--- config.mk ---
export PLATFORM = asap7
export DESIGN_NAME = accel_dispatch
export DESIGN_NICKNAME = d
export VERILOG_FILES = /design/src/rtl/accel_dispatch.sv
export SDC_FILE = /design/constraint.sdc
export NUM_CORES = 1
export LEC_CHECK = 0
export ABC_AREA = 0
export BUFFER_PORTS_ARGS = -buffer_cell BUFx2_ASAP7_75t_R
export CORE_MARGIN = 1.5
export CORE_UTILIZATION = 56
export CORNER = TC
export DETAILED_ROUTE_END_ITERATION = 8
export PLACE_DENSITY = 0.77
export SETUP_SLACK_MARGIN = 30.0
export SLEW_MARGIN = 20
export SYNTH_ARGS = -nofsm -noshare
export SYNTH_HDL_FRONTEND = slang
export SYNTH_SLANG_ARGS = --single-unit
--- constraint.sdc ---
# times in ps, capacitances in fF
create_clock -name clk -period 320 [get_ports clk]
set_input_delay 32 -clock clk [delete_from_list [all_inputs] [get_ports clk]]
set_output_delay 32 -clock clk [all_outputs]
set_load 1 [all_outputs]
--- src/rtl/accel_dispatch.sv ---
// rtl/accel_dispatch.sv - sample FIFO feeding a single-job function accelerator; optional busy counter under ACCEL_DISPATCH_PERF_EN
module accel_dispatch #(
   parameter int DEPTH = 8
) (
   input  logic                     clk,
   input  logic                     reset,
   input  logic                     clk_en,
   input  logic                     in_valid,
   input  logic [31:0]              in_x,
   output logic                     in_ready,
   output logic                     acc_start,
   output logic [31:0]              acc_x,
   input  logic                     acc_done,
   input  logic [31:0]              acc_y,
   output logic                     out_valid,
   output logic [31:0]              out_y,
   input  logic                     out_ready,
   output logic [$clog2(DEPTH):0]   in_count,
   output logic                     spurious_done
`ifdef ACCEL_DISPATCH_PERF_EN
   ,
   output logic [31:0]              perf_busy
`endif
);

   localparam int AW = $clog2(DEPTH);

   typedef enum logic [1:0] {ST_IDLE, ST_LAUNCH, ST_WAIT, ST_HOLD} state_t;

   state_t        state, state_n;
   logic [31:0]   mem [DEPTH];
   logic [AW-1:0] wr_ptr, rd_ptr;
   logic          push, pop, capture;

   // Fullness is judged on the pre-edge count, so a same-cycle pop never frees a slot early.
   always_comb begin
      in_ready = (in_count < (AW+1)'(DEPTH)) & clk_en;
      push     = in_valid & in_ready;
   end

   // State register; reset wins over clock enable.
   always_ff @(posedge clk) begin
      if (reset)
         state <= ST_IDLE;
      else if (clk_en)
         state <= state_n;
   end

   // Next-state logic: one job in flight, LAUNCH lasts exactly one enabled cycle.
   always_comb begin
      state_n = state;
      case (state)
         ST_IDLE:   if (in_count != '0) state_n = ST_LAUNCH;
         ST_LAUNCH: state_n = ST_WAIT;
         ST_WAIT:   if (acc_done) state_n = ST_HOLD;
         ST_HOLD:   if (out_ready) state_n = ST_IDLE;
         default:   state_n = ST_IDLE;
      endcase
   end

   // FSM outputs and the qualified events that move data.
   always_comb begin
      acc_start = clk_en & (state == ST_LAUNCH);
      out_valid = (state == ST_HOLD);
      pop       = clk_en & (state == ST_IDLE) & (in_count != '0);
      capture   = clk_en & (state == ST_WAIT) & acc_done;
   end

   // Sample storage; contents are don't-care until written, so no reset.
   always_ff @(posedge clk) begin
      if (push)
         mem[wr_ptr] <= in_x;
   end

   // FIFO pointers and occupancy; a simultaneous push and pop leaves the count unchanged.
   always_ff @(posedge clk) begin
      if (reset) begin
         wr_ptr   <= '0;
         rd_ptr   <= '0;
         in_count <= '0;
      end else begin
         if (push) wr_ptr <= wr_ptr + 1'b1;
         if (pop)  rd_ptr <= rd_ptr + 1'b1;
         case ({push, pop})
            2'b10:   in_count <= in_count + 1'b1;
            2'b01:   in_count <= in_count - 1'b1;
            default: in_count <= in_count;
         endcase
      end
   end

   // Operand, result and sticky protocol-error flag.
   always_ff @(posedge clk) begin
      if (reset) begin
         acc_x         <= '0;
         out_y         <= '0;
         spurious_done <= 1'b0;
      end else begin
         if (pop)     acc_x <= mem[rd_ptr];
         if (capture) out_y <= acc_y;
         if (clk_en && acc_done && state != ST_WAIT)
            spurious_done <= 1'b1;
      end
   end

`ifdef ACCEL_DISPATCH_PERF_EN
   // Saturating count of enabled cycles with work queued or in flight.
   always_ff @(posedge clk) begin
      if (reset)
         perf_busy <= '0;
      else if (clk_en && (state != ST_IDLE || in_count != '0) && perf_busy != 32'hFFFF_FFFF)
         perf_busy <= perf_busy + 32'd1;
   end
`endif

endmodule

# After elaboration in Yosys (flattened, before gate mapping)
# Memories as Yosys holds them, arrays and structs flattened. A register that Yosys moved wholly into a read port is not among the register bits.
# Cells that the tools add are included.
[classes] n_reduce_logical=6 add_sub_neg=4 order_cmp=1 bitwise=7 eq_ne=9 mux=7
[ops] cell="one-hot mux 2 bit (4 select lines)" count=1
[ops] cell="one-hot mux 4 bit (2 select lines)" count=1
[ops] cell="AND 1 bit" count=7
[ops] cell="adder 3 x 1 -> 3 bit, second input constant" count=2
[ops] cell="== test 2 bit, second input constant" count=3
[ops] cell="2-to-1 mux 2 bit" count=3
[ops] cell="adder 4 x 1 -> 4 bit, second input constant" count=1
[ops] cell="== test 2 x 1 -> 1 bit, second input constant" count=2
[ops] cell="< comparator 4 bit, second input constant" count=1
[ops] cell="inequality test 2 x 1 -> 1 bit, second input constant" count=2
[ops] cell="inequality test 2 bit, second input constant" count=2
[ops] cell="AND reduction 4 bit" count=1
[ops] cell="nonzero test 4 bit" count=1
[ops] cell="subtractor 4 x 1 -> 4 bit, second input constant" count=1
[ops] cell="logical AND 1 bit" count=2
[ops] cell="logical NOT 2 bit" count=1
[ops] cell="2-to-1 mux 1 bit" count=2
[ops] cell="nonzero test 2 bit" count=1
[totals] inputBits=70 mem_bits_rw=256 mem_count=1 ff_bits=45
[memory_table] name="mem" words=8 word_bits=32 rd=1 rd_clocked_by_memory_dff=1 write_ports=1 line="31" rtl="logic [31:0] mem [DEPTH];"

# Longest topological paths before layout
# Gate-level depths: netlist (run 1).
[logic_depth] word_depth=5 mapped_depth=10 ltp_nobuf=8

# Worst setup path before layout (run 1)
# Ideal clock, no wire load.
[synth_path] kind="flip-flop to flip-flop" startpoint="register in_count[3]" endpoint="register in_count[2]" synth_period_minus_slack_ps=293.7 stages_incl_launch_ff=10 t_arrival_ps=274.4 setup_slack_ps=26.3 cell_sequence="DFFHQNx1 > AND3x2 > BUFx6f > OR3x1 > INVx1 > FAx1 > INVx1 > OA211x2 > AOI211x1 > AO21x1"
[synth_between] elab_chain_cells=5 word_cells_on_any_way=9 cone_classes="order compare: 1; eq/ne: 2; mux: 1; bitwise: 3; reduce/logical: 2"
[synth_lines] element="start, declared" line="18" rtl="output logic [$clog2(DEPTH):0] in_count,"
[synth_lines] element="start signal, assigned" line="85" rtl="2'b10: in_count <= in_count + 1'b1;"
[synth_lines] element="start signal, assigned" line="86" rtl="2'b01: in_count <= in_count - 1'b1;"
[synth_lines] element="start signal, assigned" line="87" rtl="default: in_count <= in_count;"
[synth_lines] element="< comparator 4 bit" line="37" rtl="in_ready = (in_count < (AW+1)'(DEPTH)) & clk_en;"
[synth_lines] element="AND 1 bit" line="37"
[synth_lines] element="AND 1 bit" line="38" rtl="push = in_valid & in_ready;"
[synth_lines] element="== test 2 x 1 -> 1 bit or == test 2 bit (tied branches)" line="84" rtl="case ({push, pop})"
[synth_lines] element="one-hot mux 4 bit (2 select lines) or nonzero test 2 bit (tied branches)"
# Parallel ways exist; a longest one is shown, timed or not.
# A chain may end at the register's enable or synchronous reset.

==> results of run 1 <==
cell families after synthesis:
family / after synthesis
simple gates: 524
buf+inv: 336
fa+ha+maj: 1
xor+xnor: 4
flops: 333
compound gates: 466
flip-flops by register name, indices dropped and copies added (netlist names):
name           flops
rd_ptr             3
spurious_done      1
mem              256
acc_x             32
state              2
out_y             32
wr_ptr             3
in_count           4
final cells by class:
class / instances / share of cell area
Clock buffer: 67 / 0.0365
Clock inverter: 1 / 0.000292
Inverter: 210 / 0.0369
Multi-Input combinational cell: 995 / 0.389
Sequential cell: 333 / 0.389
Tap cell: 144 / 0.0168
Timing Repair Buffer: 416 / 0.131
Yosys cell counts, types with 32 or more instances:
library cell	count	share of area
OA211x2	163	0.088
AO21x1	56	0.023
NOR2x1	163	0.066
AO21x2	112	0.053
AO32x1	32	0.017
BUFx2	72	0.024
NAND2x1	259	0.10
DFFHQNx1	333	0.45
BUFx3	34	0.014
OA21x2	97	0.046
OR3x1	69	0.028
INVx1	210	0.043
worst max path at each step:
stage	startpoint	to	slack [ps]	depth (start not counted)
finish	rd_ptr[0]	acc_x[10]	8	5
global route	in_count[3]	in_count[2]	30	8
CTS	in_count[0]	in_count[2]	25	8
detailed placement	in_count[3]	in_count[2]	15	8
global placement	in_count[3]	in_count[2]	21	8
floorplan	in_count[3]	in_count[2]	31	9
power by group through the flow:
| stage | Combinational (mW) | Sequential [mW] | Clock, mW |
|---|---|---|---|
| detailed placement | 0.967 | 1.71 | 0 |
| global placement | 0.959 | 1.71 | 0 |
| CTS | 1.01 | 1.67 | 0.942 |
| global route | 1.11 | 1.68 | 0.982 |
| finish | 1.06 | 1.67 | 0.935 |
| floorplan | 0.855 | 1.69 | 0 |
repair_timing:
item,CTS,global route
setup buffers,2,9
hold endpoints to repair,296,45
hold buffers,217,13
resized for setup,1,7
cloned,0,1
pin swaps,0,4
endpoints found under the setup margin,16,33
worst min-delay path, delay by kind of cell:
kind / cells / cell delay [ps]
compound gates: 3 / 58
buf+inv: 2 / 29
layout by cell type, fill, tap and decap left out, drive strengths merged, types with 2 or more instances in the layout:
cell type  netlist  routed
AOI21            2       2
AND2            11      11
NAND3            2       2
OR2              2       2
AND3             4       4
OAI21            3       3
AO21           168     168
INV            210     211
OR4              5       5
OA211          163     163
OA21            97      97
OR3             69      69
BUF            126     483
DFFHQN         333     333
AO32            32      32
NAND2          259     259
NOR2           163     163
XNOR2            4       4
AND4             8       8
metal layers:
layer / GRT usage / share of wire / up-vias
M1: - / - / 6140
M2: 0.233 / 0.37 / 8173
M3: 0.211 / 0.49 / 855
M4: 0.0287 / 0.11 / 132
M5: 0.0261 / 0.032 / 0
M6: 0 / 0 / 0
M7: 0 / 0 / -
metrics by stage:
stage	setup WS [ps]	area (um2)	hold WS, ps	total power [mW]
after CTS	25.0	247	0.0157	3.63
after floorplan	30.8	216	26.7	2.55
after detailed placement	14.6	222	53.6	2.68
after global placement	21.2	222	53.7	2.67
after global routing	29.8	249	2.67	3.77
final	8.47	249	9.75	3.66
==> impl_metrics.toml, run 1 <==
[timing]
period_minus_slack_ps = 312
rsz0062_at_grt = "false"
relSlewSlack = 0.522
hold_violations = 0
fmax_ghz = 3.21
setup_viol = 0
fin_skew_ps = 6.51
fin_tns_setup_ps = 0
drv_slew = 0
finalCritPeriodShare = 0.974
tightest_slew_ps = 153

[placed_design]
gp_congestion = 0.539
portBuffers = 141
place_hpwl_um = 2430
dp.cells = 1856

[drt]
viasPerCell = 7.06
vias = 15300
wl_m4_um = 485
wl_m3_um = 2170
first_pass_iters = 4
wirelength_um = 4420
m2Wirelength_um = 1620
drt_iter0_drc = 345
wl_per_cell_um = 2.04
drc_errors = 0
ant_nets = 0

[setup_path]
cp-start-kind = "flip-flop"
crit_fanout = 68
crit_chain = "BUFx3 > BUFx10 > OA211x2 > OR3x1 > AO32x1"
slowest_stage = "DFFHQNx3"
r2r-start = "rd_ptr[0]"
path_buf_inv = 2
required_ps = 409
reg2reg_to = "acc_x[10]"
crit_type = "flip-flop to flip-flop"
max_stage_delay_ps = 79
cp-end-kind = "flip-flop"
cp_top_family = "compound AO/OA/AOI/OAI gates"
cp.arrival_ps = 401
rr_worst_depth = 5
reg2reg_slack_ps = 8

[cells_and_area]
nets = 2067
layoutNonFillerInstCount = 2166
regArea_um2 = 97.1
nFillCells = 1894
drive_gt1_frac = 0.438
insertedDiodeCount = 0
final_util = 0.655
area_growth_syn_to_layout_pct = 15.5
multiInputGateArea_um2 = 97.0

[synthesis]
yosys_warnings = 1
synth_fp_nets = 1735
synthesis.area_um2 = 216
synth_xor_area_frac = 0.00297
synth-simple-area-share = 0.214
syn_inst = 1664
yosys.area_share.adder = 0.000945
ys_seq_elements = 333
synth-seq-area-share = 0.449
synth_cell_types = 29
ys.flop_type = "DFFHQNx1"
synthArstFlopShare = 0
synth_comb_area_leader = "compound AO/OA/AOI/OAI gates"
synth.avg_cell_area_um2 = 0.130
synth_compound_area_frac = 0.230

[pwr]
leakagePower_nw = 244
p_seq_frac = 0.456
peakVddDrop_mv = 7.67
combPwrFrac = 0.288
clkPwrFrac = 0.255
sw_frac_of_total = 0.282
p_switching_mw = 1.03
internal-power_mw = 2.63
powerDensity_mw_per_mm2 = 14700

[clock_tree]
cts.sinks = 333
numCtsBuffers = 40
clock-root-buffer = "BUFx4"
cts.reportedPaths.clkPinSlew_ps = 15
cts_tree = "built"
htree_levels = 2
clk_path_buf_depth = 3
insertion_delay_ps = 98

[floorplanning]
start_util = 0.567
dieArea_um2 = 513
coreArea_um2 = 381
die_x_um = 22.6
die_h_um = 22.6
fp-row-count = 72
ios = 142

[grt]
grt_overflow_total = 0
grt_max_degree = 141
grtUsageTotal = 0.102
grt_pass1_wl_um = 6940
grt_pass1_vias = 14000

[hold_path]
hold_depth = 5
hold_start = "out_ready"
hold_class = "primary input to flip-flop"
worstHoldEndpoint = "state[0]"

[outcome]
status = "completed"

[run]
max-cap-violations = 0
Note: power is estimated with default switching activity, not from simulation.
==> run 2, diff against run 1 <==
--- a/config.mk
+++ b/config.mk
@@ -7,11 +7,13 @@
 export LEC_CHECK = 0
 export ABC_AREA = 0
 export BUFFER_PORTS_ARGS = -buffer_cell BUFx2_ASAP7_75t_R
+export CELL_PAD_IN_SITES_DETAIL_PLACEMENT = 1
+export CELL_PAD_IN_SITES_GLOBAL_PLACEMENT = 1
 export CORE_MARGIN = 1.5
-export CORE_UTILIZATION = 56
+export CORE_UTILIZATION = 48
 export CORNER = TC
 export DETAILED_ROUTE_END_ITERATION = 8
-export PLACE_DENSITY = 0.77
+export PLACE_DENSITY_LB_ADDON = 0.1
 export SETUP_SLACK_MARGIN = 30.0
 export SLEW_MARGIN = 20
 export SYNTH_ARGS = -nofsm -noshare
==> run 2 against run 1 <==
  * The run now ends with setup timing unresolved
  * Via count increased by 1.0%
  * Critical endpoint unchanged
  * Worst setup slack got worse by 11 ps
  * Global-route usage decreased by 0.19 points
  * Largest power group unchanged
==> impl_metrics.toml, run 2 (synthesis gave the netlist of run 1 again) <==
[timing]
relSlewSlack = 0.340
fmax_ghz = 3.11
hold_violations = 0
hold_slack_ps = 14.5
setup_ws_ps = -2.06
period_minus_slack_ps = 322
setup_viol = 2
tightest_slew_ps = 211
finalCritPeriodShare = 1.01
fin_tns_setup_ps = -3.67
drv_slew = 0
fin_skew_ps = 6.97
rsz0062_at_grt = "true"

[cells_and_area]
insertedDiodeCount = 0
final_util = 0.564
largestRegisters = "mem (256), acc_x (32), out_y (32)"
drive_gt1_frac = 0.439
final_cell_area_um2 = 251
layout_commonest_cell = "BUFx2"
regMostFlops = "mem"
layout_common_cells = "BUFx2 (391), DFFHQNx1 (331), NAND2x1 (258)"
largest_reg_flops = 256
area_growth_syn_to_layout_pct = 16.3
nFillCells = 3197
nets = 2070

[placed_design]
place_hpwl_um = 2690
dpl-instance-area_um2 = 223
gp_congestion = 0.545
post-place-ws_ps = 24.4
portBuffers = 141

[drt]
first_pass_iters = 4
wl_per_cell_um = 2.27
drc_errors = 0
viasPerCell = 7.07
ant_nets = 0
wirelength_um = 4970
drt_iter0_drc = 247
vias = 15500

[grt]
grt_max_degree = 105
grtUsageTotal = 0.101
grt_pass1_wl_um = 7700
grt_pass1_vias = 14800
grt_overflow_total = 0

[clock_tree]
numCtsBuffers = 42
insertion_delay_ps = 101
cts.sinks = 333
clock-root-buffer = "BUFx4"
htree_levels = 2
cts_tree = "built"
cts.reportedPaths.clkPinSlew_ps = 16
clk_path_buf_depth = 3

[floorplanning]
dieArea_um2 = 586
start_util = 0.485
ios = 142
fp-row-count = 78
coreArea_um2 = 446
die_x_um = 24.2
die_h_um = 24.2

[run]
max-cap-violations = 0

[setup_path]
r2r-start = "rd_ptr[0]"
required_ps = 405
cp-end-kind = "flip-flop"
crit_fanout = 104
rr_worst_depth = 5
reg2reg_slack_ps = -2
cp-start-kind = "flip-flop"
cp.arrival_ps = 407
reg2reg_to = "acc_x[10]"
cp-startpoint = "rd_ptr[0]"
cp-endpoint = "acc_x[10]"
crit_type = "flip-flop to flip-flop"

[pwr]
peakVddDrop_mv = 6.18
leakagePower_nw = 247
powerDensity_mw_per_mm2 = 14900

[hold_path]
hold_class = "primary input to flip-flop"

[outcome]
status = "finished, violations left"
violations = "setup timing"
## run 2: how the worst min path moves through the flow
stage	from	endpoint	slack, ps	cells after the start
6_report	clk_en	state[0]	14	4
4_1_cts	clk_en	state[0]	2	4
3_5_place_dp	spurious_done	spurious_done	54	1
5_1_grt	acc_y[15]	out_y[15]	5	5
3_3_place_gp	spurious_done	spurious_done	54	1
2_1_floorplan	reset	in_count[3]	27	1
## run 2: area by class of cell
class	instances	area, um2	share of cell area
Sequential cell	333	97.1	0.387
Clock inverter	1	0.102	0.000406
Inverter	210	9.24	0.0368
Clock buffer	74	10.2	0.0406
Tap cell	156	4.55	0.0181
Multi-Input combinational cell	995	97.0	0.386
Timing Repair Buffer	417	33.1	0.132
## run 2: what timing repair did
action / 4_1_cts / 5_1_grt
pin swaps: 1 / 1
setup endpoints to repair: 2 / 69
resized for setup: 1 / 11
endpoints found under the hold margin: 295 / 0
setup buffers: 3 / 6
hold buffers: 230 / 0
## run 2: per-stage QoR
| step | total power [mW] | std cells |
|---|---|---|
| after CTS | 3.75 | 2180 |
| after global routing | 3.88 | 2186 |
| after detailed placement | 2.70 | 1872 |
| final | 3.76 | 2186 |
| after global placement | 2.69 | 1872 |
| after floorplan | 2.55 | 1664 |
## run 2: power by group
| part | leakage [nW] | internal, mW | switching, mW | total [mW] |
|---|---|---|---|---|
| Clock | 13.2 | 0.576 | 0.442 | 1.02 |
| Combinational | 161 | 0.576 | 0.490 | 1.07 |
| Sequential | 73.0 | 1.55 | 0.123 | 1.67 |
## run 2: layer usage
| metal | vias to the layer above | global-route usage | wire length [um] |
|---|---|---|---|
| M1 | 6151 | - | - |
| M2 | 8523 | 0.228 | 2010 |
| M3 | 628 | 0.206 | 2400 |
| M4 | 155 | 0.0310 | 400 |
| M5 | 0 | 0.0243 | 166 |
| M6 | 0 | 0 | 0 |
| M7 | - | 0 | 0 |
## run 2: critical path: stages (launching register included)
cell and delay (ps):
DFFHQNx3 82, BUFx24 41, NAND2x1 43, OA211x2 34
OR3x1 18, AO32x1 24
==> run 3, diff against run 2 <==
--- a/config.mk
+++ b/config.mk
@@ -6,14 +6,14 @@
 export NUM_CORES = 1
 export LEC_CHECK = 0
 export ABC_AREA = 0
-export BUFFER_PORTS_ARGS = -buffer_cell BUFx2_ASAP7_75t_R
+export BUFFER_PORTS_ARGS = -buffer_cell BUFx4_ASAP7_75t_R
 export CELL_PAD_IN_SITES_DETAIL_PLACEMENT = 1
 export CELL_PAD_IN_SITES_GLOBAL_PLACEMENT = 1
 export CORE_MARGIN = 1.5
 export CORE_UTILIZATION = 48
 export CORNER = TC
 export DETAILED_ROUTE_END_ITERATION = 8
-export PLACE_DENSITY_LB_ADDON = 0.1
+export PLACE_DENSITY = 0.88
 export SETUP_SLACK_MARGIN = 30.0
 export SLEW_MARGIN = 20
 export SYNTH_ARGS = -nofsm -noshare
==> run 3 against run 2 <==
  * The flow now finishes without violations
  * Total power is 0.47% lower
  * Non-clock buffer count decreased by 88
  * Worst setup slack improved by 6.9 ps
  * Highest routed layer unchanged
==> impl_metrics.toml, run 3 (synthesis gave the netlist of run 1 again) <==
[clock_tree]
cts_tree = "built"
clk_path_buf_depth = 3
numCtsBuffers = 41
cts.reportedPaths.clkPinSlew_ps = 16
htree_levels = 2
clock-root-buffer = "BUFx4"
cts.sinks = 333
insertion_delay_ps = 99

[setup_path]
cp-end-kind = "flip-flop"
crit_type = "flip-flop to flip-flop"
cp.arrival_ps = 397
crit_fanout = 112
cp-startpoint = "rd_ptr[0]"
r2r-start = "rd_ptr[0]"
cp-start-kind = "flip-flop"
required_ps = 401

[grt]
grt_overflow_total = 0
grt_max_degree = 113
grt_pass1_wl_um = 7850
grt_pass1_vias = 15000
grtUsageTotal = 0.102

[timing]
rsz0062_at_grt = "true"
hold_slack_ps = 7.89
setup_viol = 0
fmax_ghz = 3.17
finalCritPeriodShare = 0.985
fin_skew_ps = 7.33
fin_tns_setup_ps = 0
relSlewSlack = 0.436
tightest_slew_ps = 181
period_minus_slack_ps = 315
drv_slew = 0
hold_violations = 0

[drt]
viasPerCell = 7.37
wl_per_cell_um = 2.44
ant_nets = 0
wl_m3_um = 2600
m2Wirelength_um = 1850
drc_errors = 0
first_pass_iters = 4
drt_iter0_drc = 272
dr.max_layer_used = "M5"
vias = 15400
wl_m4_um = 500
wirelength_um = 5090

[pwr]
p_switching_mw = 1.05
power.total_mw = 3.74
peakVddDrop_mv = 8.06
combPwrFrac = 0.290
internal-power_mw = 2.68
leakagePower_nw = 245
powerDensity_mw_per_mm2 = 15100
p_seq_frac = 0.448
sw_frac_of_total = 0.282
clkPwrFrac = 0.261

[placed_design]
place_hpwl_um = 2890
gp_congestion = 0.547
dpl-instance-area_um2 = 227
portBuffers = 141

[hold_path]
hold_start = "acc_y[12]"
hold_class = "primary input to flip-flop"

[run]
max-cap-violations = 0

[floorplanning]
ios = 142
fp-row-count = 78
die_x_um = 24.2
start_util = 0.485
coreArea_um2 = 446
die_h_um = 24.2
dieArea_um2 = 586

[cells_and_area]
drive_gt1_frac = 0.412
final_util = 0.556
final_cell_area_um2 = 248
nFillCells = 3068
layout_common_cells = "DFFHQNx1 (331), NAND2x1 (258), INVx1 (208)"
largest_reg_flops = 256
regMostFlops = "mem"
area_growth_syn_to_layout_pct = 14.7
layout_commonest_cell = "DFFHQNx1"
nets = 1981
largestRegisters = "mem (256), acc_x (32), out_y (32)"
insertedDiodeCount = 0

[outcome]
status = "completed"
run 3: cell count changes in the layout (fill, tap and decap cells not counted), sizes merged:
cell,change
BUF,-96
run 3: what timing repair did:
item,in CTS,in global routing
hold buffers,138,7
setup buffers,0,6
gates resized for setup,2,4
endpoints found under the hold margin,296,7
endpoints found under the setup margin,22,4
pin swaps,0,1
run 3: power by group through the flow:
| stage | clock network [mW] | logic [mW] | registers [mW] |
|---|---|---|---|
| floorplan | 0 | 0.855 | 1.69 |
| global placement | 0 | 1.01 | 1.71 |
| detailed placement | 0 | 1.03 | 1.71 |
| CTS | 0.983 | 1.07 | 1.68 |
| global route | 1.02 | 1.14 | 1.68 |
| finish | 0.977 | 1.09 | 1.67 |
run 3: per-layer routing:
layer | global-route usage | up-vias
M2 | 0.218 | 8554
M4 | 0.0324 | 121
M7 | 0 | -
M1 | - | 5966
M6 | 0 | 0
M5 | 0.0220 | 0
M3 | 0.222 | 770
run 3: cell type report:
type,instances,area (um2),area share
clock buffers,66,9.51,0.0384
clock inverters,1,0.0729,0.000294
inverters,210,9.24,0.0373
multi-input cells,995,97.0,0.391
flip-flops and latches,333,97.1,0.392
well taps,156,4.55,0.0184
repair buffers,329,30.3,0.122
run 3: final timing paths:
path	to	slack [ps]	depth (start not counted)
worst min-delay path	out_y[12]	8	4
worst max-delay path	acc_x[11]	5	5
worst max register to register	acc_x[11]	5	5
worst min register to register	acc_x[20]	64	2
run 3: per-stage QoR:
stage / setup WS [ps] / instances
floorplan: 30.8 / 1664
global placement: 35.5 / 1872
detailed placement: 26.9 / 1872
CTS: 28.0 / 2077
global route: 27.8 / 2090
finish: 4.89 / 2090
run 3: critical path, cell delays in order, from the launching register on:
cell and delay (ps):
DFFHQNx3 84, BUFx24 44, NAND2x1 40, OA211x2 33
OR3x1 18, AO32x1 25
